`src/rtl/hex_ascii_tx_serializer_if.sv`:
```
// Handshake bundle between the hex translator, the serializer and the UART TX byte port.
interface hex_ascii_tx_serializer_if #(
    parameter int NUM_CHARS = 4
);
    logic [NUM_CHARS*8-1:0] frame_in;
    logic                   frame_valid;
    logic                   frame_ready;
    logic [7:0]             tx_data;
    logic                   tx_valid;
    logic                   tx_ready;
    logic                   busy;
    logic                   frame_done;

    modport master (
        output frame_in, frame_valid, tx_ready,
        input  frame_ready, tx_data, tx_valid, busy, frame_done
    );

    modport slave (
        input  frame_in, frame_valid, tx_ready,
        output frame_ready, tx_data, tx_valid, busy, frame_done
    );
endinterface

```
`src/rtl/hex_ascii_tx_serializer.sv`:
```
// Latches one ASCII hex frame, emits it MS char first; APPEND_CRLF_EN appends CR LF.
// First byte valid 1 cycle after accept; one byte per cycle; frame_done 1 cycle after last transfer.
// tx_data/tx_valid hold while tx_ready is low; frame_ready only in IDLE, so frames wait upstream.
module hex_ascii_tx_serializer #(
    parameter int NUM_CHARS = 4
) (
    input  logic                            clk,
    input  logic                            rst_n,
    hex_ascii_tx_serializer_if.slave        bus
);
    localparam int IW = (NUM_CHARS > 1) ? $clog2(NUM_CHARS) : 1;

`ifdef APPEND_CRLF_EN
    typedef enum logic [1:0] {IDLE, SEND, CR, LF} state_t;
`else
    typedef enum logic {IDLE, SEND} state_t;
`endif

    state_t                     state;
    logic [IW-1:0]              idx;
    logic [IW-1:0]              idx_nxt;
    logic [NUM_CHARS-1:0][7:0]  frame_q;
    logic [7:0]                 tx_data_q;
    logic                       tx_valid_q;
    logic                       frame_done_q;

    assign idx_nxt = idx - IW'(1);

    always_ff @(posedge clk) begin
        if (!rst_n) begin
            state        <= IDLE;
            idx          <= '0;
            frame_q      <= '0;
            tx_data_q    <= 8'h00;
            tx_valid_q   <= 1'b0;
            frame_done_q <= 1'b0;
        end else begin
            frame_done_q <= 1'b0;
            case (state)
                IDLE: begin
                    if (bus.frame_valid) begin
                        frame_q    <= bus.frame_in;
                        idx        <= IW'(NUM_CHARS - 1);
                        tx_data_q  <= bus.frame_in[NUM_CHARS*8-1 -: 8];
                        tx_valid_q <= 1'b1;
                        state      <= SEND;
                    end
                end
                SEND: begin
                    if (bus.tx_ready) begin
                        if (idx != '0) begin
                            idx       <= idx_nxt;
                            tx_data_q <= frame_q[idx_nxt];
                        end else begin
`ifdef APPEND_CRLF_EN
                            tx_data_q    <= 8'h0D;
                            state        <= CR;
`else
                            tx_valid_q   <= 1'b0;
                            frame_done_q <= 1'b1;
                            state        <= IDLE;
`endif
                        end
                    end
                end
`ifdef APPEND_CRLF_EN
                CR: begin
                    if (bus.tx_ready) begin
                        tx_data_q <= 8'h0A;
                        state     <= LF;
                    end
                end
                LF: begin
                    if (bus.tx_ready) begin
                        tx_valid_q   <= 1'b0;
                        frame_done_q <= 1'b1;
                        state        <= IDLE;
                    end
                end
`endif
                default: begin
                    tx_valid_q <= 1'b0;
                    state      <= IDLE;
                end
            endcase
        end
    end

    // Handshake outputs come straight from registers; no input-to-output path.
    assign bus.frame_ready = (state == IDLE);
    assign bus.busy        = (state != IDLE);
    assign bus.tx_data     = tx_data_q;
    assign bus.tx_valid    = tx_valid_q;
    assign bus.frame_done  = frame_done_q;
endmodule
```
`src/flat_wrapper.sv`:
```
// flat-port wrapper written by rule: the top's interface ports become plain ports
module hex_ascii_tx_serializer_flat 
#(
    parameter int NUM_CHARS = 4
)
  (clk, rst_n, bus_frame_in, bus_frame_valid, bus_tx_ready, bus_frame_ready, bus_tx_data, bus_tx_valid, bus_busy, bus_frame_done);
  hex_ascii_tx_serializer_if #(.NUM_CHARS(NUM_CHARS)) bus_i ();
  input  logic clk;
  input  logic rst_n;
  input wire logic [$bits(bus_i.frame_in)-1:0] bus_frame_in;
  input wire logic [$bits(bus_i.frame_valid)-1:0] bus_frame_valid;
  input wire logic [$bits(bus_i.tx_ready)-1:0] bus_tx_ready;
  output wire logic [$bits(bus_i.frame_ready)-1:0] bus_frame_ready;
  output wire logic [$bits(bus_i.tx_data)-1:0] bus_tx_data;
  output wire logic [$bits(bus_i.tx_valid)-1:0] bus_tx_valid;
  output wire logic [$bits(bus_i.busy)-1:0] bus_busy;
  output wire logic [$bits(bus_i.frame_done)-1:0] bus_frame_done;
  assign bus_i.frame_in = bus_frame_in;
  assign bus_i.frame_valid = bus_frame_valid;
  assign bus_i.tx_ready = bus_tx_ready;
  assign bus_frame_ready = bus_i.frame_ready;
  assign bus_tx_data = bus_i.tx_data;
  assign bus_tx_valid = bus_i.tx_valid;
  assign bus_busy = bus_i.busy;
  assign bus_frame_done = bus_i.frame_done;
  hex_ascii_tx_serializer #(.NUM_CHARS(NUM_CHARS)) u_core (.clk(clk), .rst_n(rst_n), .bus(bus_i));
endmodule
```
`config.mk`:
```
export PLATFORM = asap7
export DESIGN_NAME = hex_ascii_tx_serializer_flat
export DESIGN_NICKNAME = d
export VERILOG_FILES = /design/src/rtl/hex_ascii_tx_serializer_if.sv /design/src/rtl/hex_ascii_tx_serializer.sv /design/src/flat_wrapper.sv
export SDC_FILE = /design/constraint.sdc
export NUM_CORES = 1
export LEC_CHECK = 0
export ABC_AREA = 1
export BUFFER_PORTS_ARGS = -buffer_cell BUFx2_ASAP7_75t_R
export CORE_AREA = 2 2 7.8 12.3
export CORNER = BC
export CTS_CLUSTER_SIZE = 14
export DETAILED_ROUTE_END_ITERATION = 7
export DIE_AREA = 0 0 9.8 14.3
export PLACE_DENSITY = 0.81
export SLEW_MARGIN = 0
export SYNTH_ARGS = -nofsm -noshare
export SYNTH_HDL_FRONTEND = slang
export SYNTH_SLANG_ARGS = --single-unit
```
`constraint.sdc`:
```
# times in ps, capacitances in fF
create_clock -name clk -period 220 [get_ports clk]
set_input_delay 33 -clock clk [delete_from_list [all_inputs] [get_ports clk]]
set_output_delay 33 -clock clk [all_outputs]
set_load 2 [all_outputs]
```
# Yosys cells after proc, flatten, opt, wreduce, memory -nomap -nowiden
# Cells that the tools add are included.
# word_totals
inputBits	36
register_bits	45
# op_classes
bitwise	1
eq_ne	4
muxes	19
n_reduce_logical	5
add_sub_neg	1
magnitude_cmp	1
# ops
op	n
$mux W8	4
$bmux W8 S2	1
$pmux W8 S2	1
$reduce_and A3 Y1	3
$ne A2 B2 Y1 const B	4
$mux W1	7
$mux W2	3
$pmux W1 S2	2
$pmux W2 S2	1
$lt A2 B3 Y1 const B	1
$reduce_and A2 Y1	1
$reduce_bool A2 Y1	1
$sub A2 B1 Y2 const B	1
$not A1 Y1	1

# Longest topological paths before layout
# Gate-level depths: netlist of run 1.
# depth
ltp_word	6
depth_mapped	7
ltp_nobuf	6

# Worst setup path after synthesis of run 1
# OpenSTA, ideal clock, no wires.
# synth_timing
path_kind	register to register
start	reg u_core.state, in the netlist u_core.bus.busy
end	reg u_core.idx[1]
synth_period_minus_slack_ps	153.2
arrival_time_ps	138.0
slack_ps	66.8
setup_time_ps	15.2
required_ps	204.8
path_stages_with_launch	7
path_cell_list	DFFHQNx1 -> BUFx4f -> NOR2x2 -> AOI21x1 -> BUFx6f -> AO21x1 -> NOR2x1
# synth_via
elab_chain_len	3
# synth_lines
item	line_no	text
start: declaration	hex_ascii_tx_serializer.sv:19	state_t state;
start signal: assignment	hex_ascii_tx_serializer.sv:31	state <= IDLE;
start signal: assignment	hex_ascii_tx_serializer.sv:46	state <= SEND;
start signal: assignment	hex_ascii_tx_serializer.sv:61	state <= IDLE;
$not A1 Y1 (no line)	-	
$ne A2 B2 Y1 (no line)	-	
$reduce_and A3 Y1 (no line)	-	
end signal: assignment	hex_ascii_tx_serializer.sv:43	idx <= IW'(NUM_CHARS - 1);
end signal: assignment	hex_ascii_tx_serializer.sv:52	idx <= idx_nxt;
end: declaration	hex_ascii_tx_serializer.sv:20	logic [IW-1:0] idx;
# Parallel ways exist; a longest one is shown, timed or not.
# A chain may end at the register's enable or synchronous reset.

# Worst setup path after layout of run 1
# layout_timing
start	reg u_core.state, in the netlist u_core.bus.busy
end	out bus_busy
# layout_lines
item	line_no	text
end: declaration	flat_wrapper.sv:16	output wire logic [$bits(bus_i.busy)-1:0] bus_busy;
# No word-level cell between the ends.

==> run metrics, run 1 <==
status finished, final reports clean; hold buffers post-CTS 0; port buffer count 47; unrepaired setup endpoints after global routing false; # fillers 336; DR DRC count 0; largest cells by area after synthesis DFFHQNx1, OA21x2, NAND2x1, AOI21x1, OA211x2; final setup violation count 0; most frequent cell after synthesis DFFHQNx1; Final Total Pwr 700 uW; detailed-route wire length 609 microns; die width 9.80 microns; H-tree Lvls 2; max-cap violations 0; share of layout cells above drive strength 1 44.3%; sequential-to-total area share from yosys stat 39.0%; critical path endpoint category output pin; minimum clock period 211 ps; Initial Util 58.9%; grt M2 use 10.3%; post-synthesis adder-cell area fraction 0%; die area 140 sq um; top_reg_cell synth DFFHQNx1; drt pass-1 iters 2; mean post-synth cell area 0.133 sq um; Antenna Nets Post-Route 0; Final Hold Fails 0; YS warnings 1; initial DRC count 21; post-synthesis compound-gate area fraction 32.3%; post-synth top area cell DFFHQNx1; Pwr Density 18000 mW/mm^2; Max FO, Critical Path 11; f_max 4750 MHz; vias in the first global route 2129; slowest stage cell, crit path DFFHQNx1; setup TNS 0 ps; Worst setup SP type flip-flop; Overflow after GRT 0; Worst EP arrival 178 ps; Setup Skew 2.89 ps; Synth top area share 39.0%; clk sink count 45; M4 Use GR 2.34%; DR vias 2208; antenna fix cells 0; clock slew at reported path FFs 27 ps; XOR/XNOR share of the synthesized area 0%; Post-DP HPWL 485 microns; Routability Congestion 0.509; nets@finish 334; max-slew violation count 0; post-synth cell types 21; Top-Level Pins 48; post-cts resize count 0; largest net degree at the start of global routing 27; crit path kind reg -> out; M3 Track Usage GR 11.1%; Die Ht 14.3 microns; Worst path max stage delay 52 ps; Worst VDD drop 8280 uV; mapped cell area 33.7 sq um; cell count after synthesis 253; first-pass GRT wire length 996 microns; vias per inst 5.94; row count 37; clock latency on the worst-skew pair 40 ps; number of cells on the worst hold path 2; net count after synthesis 289; worst-path cell chain BUFx4f -> INVx1 -> BUFx3 -> BUFx2; simple-gate share of the synthesized area 18.3%; Commonest cells post-synth DFFHQNx1, NAND2x1, OA21x2; Reg2Reg Depth 4; core area 57.2 sq um; FF+latch count, synth 45; Post-CTS Setup Bufs 0; largest family of logic cells by synthesized area compound AO/OA/AOI/OAI gates; Lkg Pwr 0.0219 uW; CTS tree done; drt wl/cell 1.64 microns; clock buffer depth 2; Worst Path Required 187 ps; Slew @ Worst Pin 86.4 ps; Area Overhead vs Synth 15.2%; HP Class in -> reg; Total Routing Usage GR 5.40%; async set or reset register ratio after synthesis 0%; total CTS buffers 5; busiest grt layer M3; slew margin rel. 73.0%; Root Buffer BUFx2; final worst-path cycle share 95.7%
[layout make-up]
type / instances / area (sq um) / share of cell area, %
Multi-Input combinational cell: 157 / 17.0 / 43.9
Sequential cell: 45 / 13.1 / 33.8
Timing Repair Buffer: 56 / 4.36 / 11.2
Tap cell: 74 / 2.16 / 5.57
Inverter: 33 / 1.55 / 3.99
Clock buffer: 7 / 0.554 / 1.43
[metrics by stage]
stage	hold slack [ps]	std cells	area, sq um	setup WS, ps	util [%]
floorplan	43.7	253	33.7	66.8	-
global placement	46.5	365	38.2	43.8	66.8
detailed placement	46.7	365	38.2	42.0	66.8
CTS	9.01	372	38.7	6.45	67.7
global route	6.85	372	38.8	1.59	67.8
finish	10.1	372	38.8	9.49	67.8
[per-layer routing]
layer	share of wire, %	wire, microns
M7	0	0
M6	0	0
M5	5.3	32
M4	7.2	44
M3	50	306
M2	37	226
[worst max-delay path: cells and delay by family (launching register included)]
kind                   cells  cell delay [ps]
buffers and inverters      4               82
flip-flops                 1               52
[sequential cells by signal, summed over array words and instances (netlist names)]
name	count
u_core.bus.busy	1
u_core.bus.frame_done	1
u_core.bus.tx_valid	1
u_core.bus.tx_data	8
u_core.frame_q	32
u_core.idx	2
[path summary, 6_finish.rpt]
kind                           end                  start  slack [ps]
min reg2reg  u_core.bus.tx_data[5]  u_core.bus.tx_data[5]          47
max                       bus_busy        u_core.bus.busy           9
max reg2reg  u_core.bus.tx_data[5]        u_core.bus.busy          38
min              u_core.frame_q[3]        bus_frame_in[3]          10
[power by group]
group / total [uW] / internal [uW] / switching [uW]
logic: 196 / 88.4 / 108
clock network: 142 / 47.5 / 94.5
registers: 362 / 342 / 20.0
total: 700 / 478 / 222
[kinds of logic after synthesis]
kind of cell           count (synthesis)
AO/OA/AOI/OAI                         96
AND/OR/NAND/NOR                       61
buffers and inverters                 51
flip-flops                            45
[layout by cell type (no fill, tap or decap)]
cell	n
INVx3	3
AOI21x1	26
OA21x2	34
BUFx3	6
AOI22x1	8
NOR2x1	4
BUFx6f	2
NAND2x2	3
AO21x1	2
OAI21x1	9
DFFHQNx1	45
NOR2x2	1
AND2x2	10
INVx1	29
NAND3x1	8
BUFx2	53
OA211x2	17
BUFx4f	2
NAND2x1	35
INVx2	1
No activity file was read; power rests on OpenSTA's default activity.
==> run 2: changes to the inputs <==
--- a/config.mk
+++ b/config.mk
@@ -6,13 +6,14 @@
 export NUM_CORES = 1
 export LEC_CHECK = 0
 export ABC_AREA = 1
-export BUFFER_PORTS_ARGS = -buffer_cell BUFx2_ASAP7_75t_R
+export BUFFER_PORTS_ARGS = -buffer_cell BUFx4_ASAP7_75t_R
 export CORE_AREA = 2 2 7.8 12.3
 export CORNER = BC
 export CTS_CLUSTER_SIZE = 14
 export DETAILED_ROUTE_END_ITERATION = 7
 export DIE_AREA = 0 0 9.8 14.3
 export PLACE_DENSITY = 0.81
+export RECOVER_POWER = 50
 export SLEW_MARGIN = 0
 export SYNTH_ARGS = -nofsm -noshare
 export SYNTH_HDL_FRONTEND = slang
==> run metrics, run 2 (synthesis gave the netlist of run 1 again) <==
commonest cells after routing, fill and taps aside BUFx4, DFFHQNx1, NAND2x1; Slew @ Worst Pin 93.5 ps (+7.03 ps); slowest stage cell, crit path DFFHQNx1; vias per inst 6.05 (+1.9%); Worst Path Required 187 ps (about the same); nets@finish 334 (unchanged); hold buffers post-CTS 0 (unchanged); unrepaired setup endpoints after global routing false; final hold slack 15.2 ps (+5.08 ps); minimum clock period 208 ps (-2.66 ps); max-cap violations 0 (unchanged); row count 37 (unchanged); post-route cell area 40.0 sq um (+3.1%); Lkg Pwr 0.0232 uW (+5.9%); Worst setup SP type flip-flop; Largest register FFs 32 (unchanged); Worst VDD drop 8120 uV (-2.0%); Die Ht 14.3 microns (unchanged); HP Class in -> reg; Max FO, Critical Path 12 (+1); Worst EP arrival 175 ps (-3 ps); Routability Congestion 0.505 (-0.75%); Top reg by flops u_core.frame_q; clk sink count 45 (unchanged); Overflow after GRT 0 (unchanged); setup TNS 0 ps (unchanged); critical path endpoint category output pin; status finished, final reports clean; core area 57.2 sq um (unchanged); Total Routing Usage GR 5.67% (+0.27 points); Initial Util 58.9% (unchanged); CTS tree done; largest net degree at the start of global routing 45 (+67%); crit path kind reg -> out; final setup violation count 0 (unchanged); final worst-path cycle share 94.5% (-1.2 points); initial DRC count 26 (+24%); H-tree Lvls 2 (unchanged); family with the most delay on the worst path buffers and inverters; drt pass-1 iters 3 (+1); register area 13.1 sq um (unchanged); drt wl/cell 1.67 microns (+1.9%); first-pass GRT wire length 1040 microns (+4.7%); Antenna Nets Post-Route 0 (unchanged); Pwr Density 17800 mW/mm^2 (-1.2%); Final Hold Fails 0 (unchanged); DR DRC count 0 (unchanged); Buffers & Inverters on Critical Path 4 (unchanged); port buffer count 47 (unchanged); die width 9.80 microns (unchanged); Setup Skew 3.08 ps (+0.195 ps); Top-Level Pins 48 (unchanged); clock buffer depth 2 (unchanged); total CTS buffers 5 (unchanged); commonest non-fill, non-tap cell in the layout BUFx4; most used cell, CP BUFx3; slew margin rel. 70.8% (-2.2 points); die area 140 sq um (unchanged); DR vias 2256 (+2.2%); Post-DP HPWL 481 microns (-0.72%); detailed-route wire length 622 microns (+2.1%); worst-path cell chain BUFx3 -> INVx1 -> BUFx3 -> BUFx4; antenna fix cells 0 (unchanged); vias in the first global route 2195 (+3.1%); dpl cell area 39.5 sq um (+3.4%); placed cell count 364 (-0.27%); Worst path max stage delay 44 ps (-8 ps); Area Overhead vs Synth 18.8%; Root Buffer BUFx2; area of the multi-input gates 17.0 sq um (-0.34%); Layout Cells excl Fill 373 (+0.27%); clock slew at reported path FFs 28 ps (about the same); share of layout cells above drive strength 1 43.8% (-0.48 points); max-slew violation count 0 (unchanged); # fillers 321 (-4.5%); clock latency on the worst-skew pair 40 ps (about the same); f_max 4810 MHz (+1.3%)
[run 2: cell types whose count changed in the layout (fill, tap and decap cells not counted), sizes merged]
| cell | change |
|---|---|
| BUF | +1 |
[run 2: layout make-up]
cell class | count | share of cell area [%]
clock buffers | 8 | 1.46
repair buffers | 56 | 14.0
flip-flops and latches | 45 | 32.8
well taps | 74 | 5.40
inverters | 33 | 3.83
multi-input cells | 157 | 42.5
[run 2: worst reg2reg max path: stages (launching register included)]
cell and delay [ps]:
DFFHQNx1 44, BUFx2 18, NAND2x1 44, BUFx2 46
OA211x2 33
[run 2: per-layer routing]
| metal | vias up | wire, microns | part of all wire [%] | global-route usage, % |
|---|---|---|---|---|
| M3 | 96 | 311 | 50 | 11.7 |
| M7 | - | 0 | 0 | 0 |
| M1 | 926 | - | - | - |
| M5 | 0 | 31 | 5.0 | 2.54 |
| M4 | 35 | 48 | 7.7 | 2.48 |
| M2 | 1199 | 230 | 37 | 10.8 |
| M6 | 0 | 0 | 0 | 0 |
[run 2: final timing paths]
path | startpoint | slack [ps] | endpoint | depth (start not counted)
setup / recovery | u_core.bus.busy | 12 | bus_busy | 4
hold / removal | bus_frame_in[7] | 15 | u_core.frame_q[7] | 2
setup reg to reg | u_core.bus.busy | 28 | u_core.frame_q[15] | 4
hold reg to reg | u_core.bus.tx_data[0] | 48 | u_core.bus.tx_data[0] | 3
[run 2: per-stage QoR]
step	util [%]	setup slack [ps]	power [uW]
finish	69.9	12.1	713
global route	69.9	3.12	736
CTS	70.0	3.59	719
detailed placement	69.0	41.5	584
global placement	69.0	42.1	583
floorplan	-	66.8	542
[run 2: power breakdown]
group	leakage [uW]	switching, uW	total (uW)	internal (uW)
clock network	0.000348	93.8	142	48.1
registers	0.00724	18.8	360	342
logic	0.0156	109	211	102
total	0.0232	221	713	492
[run 2: timing repair]
item	CTS	global route
setup buffers	0	1
gates resized for setup	0	0
setup endpoints to repair	0	1
==> run 3: changes to the inputs <==
--- a/config.mk
+++ b/config.mk
@@ -5,14 +5,13 @@
 export SDC_FILE = /design/constraint.sdc
 export NUM_CORES = 1
 export LEC_CHECK = 0
-export ABC_AREA = 1
 export BUFFER_PORTS_ARGS = -buffer_cell BUFx4_ASAP7_75t_R
-export CORE_AREA = 2 2 7.8 12.3
+export CORE_AREA = 2 2 7.6 11.9
 export CORNER = BC
 export CTS_CLUSTER_SIZE = 14
 export DETAILED_ROUTE_END_ITERATION = 7
-export DIE_AREA = 0 0 9.8 14.3
-export PLACE_DENSITY = 0.81
+export DIE_AREA = 0 0 9.6 13.9
+export PLACE_DENSITY = 0.8
 export RECOVER_POWER = 50
 export SLEW_MARGIN = 0
 export SYNTH_ARGS = -nofsm -noshare
==> run metrics, run 3 <==
DR DRC count 0 (unchanged); mapped cell area 30.5 sq um (-9.4%); f_max 4880 MHz (+1.4%); H-tree Lvls 2 (unchanged); vias per inst 6.32 (+4.5%); Top-Level Pins 48 (unchanged); net count after synthesis 260 (-10%); Lkg Pwr 0.0219 uW (-5.6%); register area 13.1 sq um (unchanged); async set or reset register ratio after synthesis 0% (unchanged); post-route cell area 37.4 sq um (-6.6%); Worst setup SP type flip-flop; slew margin rel. 68.3% (-2.5 points); Post-DP HPWL 455 microns (-5.4%); post-synthesis compound-gate area fraction 28.6% (-3.7 points); Largest register FFs 32 (unchanged); Setup Skew 4.60 ps (+1.52 ps); Slew @ Worst Pin 101 ps (+7.87 ps); commonest cells after routing, fill and taps aside BUFx4, DFFHQNx1, NAND2x1; cell count after synthesis 224 (-11%); DR vias 2143 (-5.0%); vias in the first global route 2106 (-4.1%); Total Routing Usage GR 5.62% (-0.048 points); Max FO, Critical Path 12 (unchanged); mean post-synth cell area 0.136 sq um (+2.3%); Top reg by flops u_core.frame_q; max-slew violation count 0 (unchanged); drt pass-1 iters 4 (+1); hold buffers post-CTS 0 (unchanged); Layout Cells excl Fill 339 (-9.1%); detailed-route wire length 601 microns (-3.4%); final worst-path cycle share 93.1% (-1.3 points); YS warnings 1 (unchanged); max-cap violations 0 (unchanged); port buffer count 47 (unchanged); Post-CTS Setup Bufs 0 (unchanged); critical path endpoint category output pin; status finished, final reports clean; sequential-to-total area share from yosys stat 43.0% (+4.0 points); Final Total Pwr 748 uW (+4.9%); Initial Util 57.0% (-1.9 points); Worst Path Required 187 ps (about the same); nets@finish 302 (-9.6%); Pwr Density 20000 mW/mm^2 (+12%); Commonest cells post-synth DFFHQNx1, NAND2x1, OA211x2; total CTS buffers 5 (unchanged); core area 53.5 sq um (-6.4%); simple-gate share of the synthesized area 20.7% (+2.4 points); dpl cell area 36.4 sq um (-7.8%); clock latency on the worst-skew pair 42 ps (+2 ps); commonest non-fill, non-tap cell in the layout BUFx4; drt wl/cell 1.77 microns (+6.3%); Final Hold Fails 0 (unchanged); minimum clock period 205 ps (-2.96 ps); clock slew at reported path FFs 32 ps (+4 ps); Worst EP arrival 172 ps (-3 ps); unrepaired setup endpoints after global routing false; largest net degree at the start of global routing 66 (+47%); crit path kind reg -> out; setup TNS 0 ps (unchanged); largest family of logic cells by synthesized area compound AO/OA/AOI/OAI gates; most frequent cell after synthesis DFFHQNx1; HP Class in -> reg; FF+latch count, synth 45 (unchanged); antenna fix cells 0 (unchanged); area of the multi-input gates 15.0 sq um (-11%); Routability Congestion 0.506 (+0.22%); M3 WL post-DR 302 microns (-2.9%); row count 36 (-2.7%); die area 133 sq um (-4.8%); share of layout cells above drive strength 1 44.6% (+0.76 points); post-synthesis adder-cell area fraction 0% (unchanged); Area Overhead vs Synth 22.5%; post-synth top area cell DFFHQNx1; CTS tree done; final setup violation count 0 (unchanged); die width 9.60 microns (-2.0%); Antenna Nets Post-Route 0 (unchanged); XOR/XNOR share of the synthesized area 0% (unchanged); Synth top area share 43.0% (+4.0 points); initial DRC count 62 (+140%); top_reg_cell synth DFFHQNx1; post-cts resize count 0 (unchanged); M4 wire len 41 microns (-15%); largest cells by area after synthesis DFFHQNx1, OA211x2, NAND2x1, NOR2x1, AO221x1; Worst VDD drop 11800 uV (+46%); Overflow after GRT 0 (unchanged); # fillers 287 (-11%); Root Buffer BUFx2; placed cell count 331 (-9.1%); DRT M2 WL 218 microns (-5.2%); clock buffer depth 2 (unchanged); Top Metal Used M5; first-pass GRT wire length 991 microns (-5.0%); Die Ht 13.9 microns (-2.8%); post-synth cell types 25 (+19%); clk sink count 45 (unchanged); final hold slack 11.7 ps (-3.49 ps)
[run 3: logic make-up after synthesis]
| group | after synthesis |
|---|---|
| buffers and inverters | 36 |
| AO/OA/AOI/OAI | 72 |
| flip-flops | 45 |
| AND/OR/NAND/NOR | 71 |
[run 3: metal layers]
layer  GRT usage, %  up-vias
M1                -      866
M2             11.1     1156
M3             11.2       92
M4             2.42       29
M5             2.68        0
M6                0        0
M7                0        -
[run 3: stage by stage]
stage | utilization (%) | setup WS, ps
6_report | 69.8 | 15.1
3_3_place_gp | 68.0 | 51.0
4_1_cts | 69.8 | 23.0
5_1_grt | 69.8 | 9.57
2_1_floorplan | - | 58.0
3_5_place_dp | 68.0 | 49.0
[run 3: final timing paths]
path,slack [ps],endpoint,start,cells past startpoint
min,12,u_core.bus.frame_done,bus_tx_ready,2
max reg2reg,41,u_core.bus.tx_data[6],u_core.bus.busy,5
min reg2reg,52,u_core.bus.tx_valid,u_core.bus.tx_valid,2
max,15,bus_busy,u_core.bus.busy,3
[run 3: worst max-delay path, cell delays in order (launching register included)]
cell      delay (ps)
DFFHQNx1          54
BUFx2             33
INVx2             17
BUFx4             24
[run 3: cell type report]
cell class	count	area share (%)
Tap cell	72	5.62
Inverter	19	2.26
Multi-Input combinational cell	143	40.2
Clock buffer	7	2.46
Sequential cell	45	35.1
Timing Repair Buffer	52	14.1
Clock inverter	1	0.195
[run 3: power breakdown]
part | switching [uW] | leakage [uW] | internal, uW
logic | 78.9 | 0.0138 | 93.5
registers | 22.8 | 0.00723 | 343
clock network | 105 | 0.000810 | 105
total | 207 | 0.0219 | 541
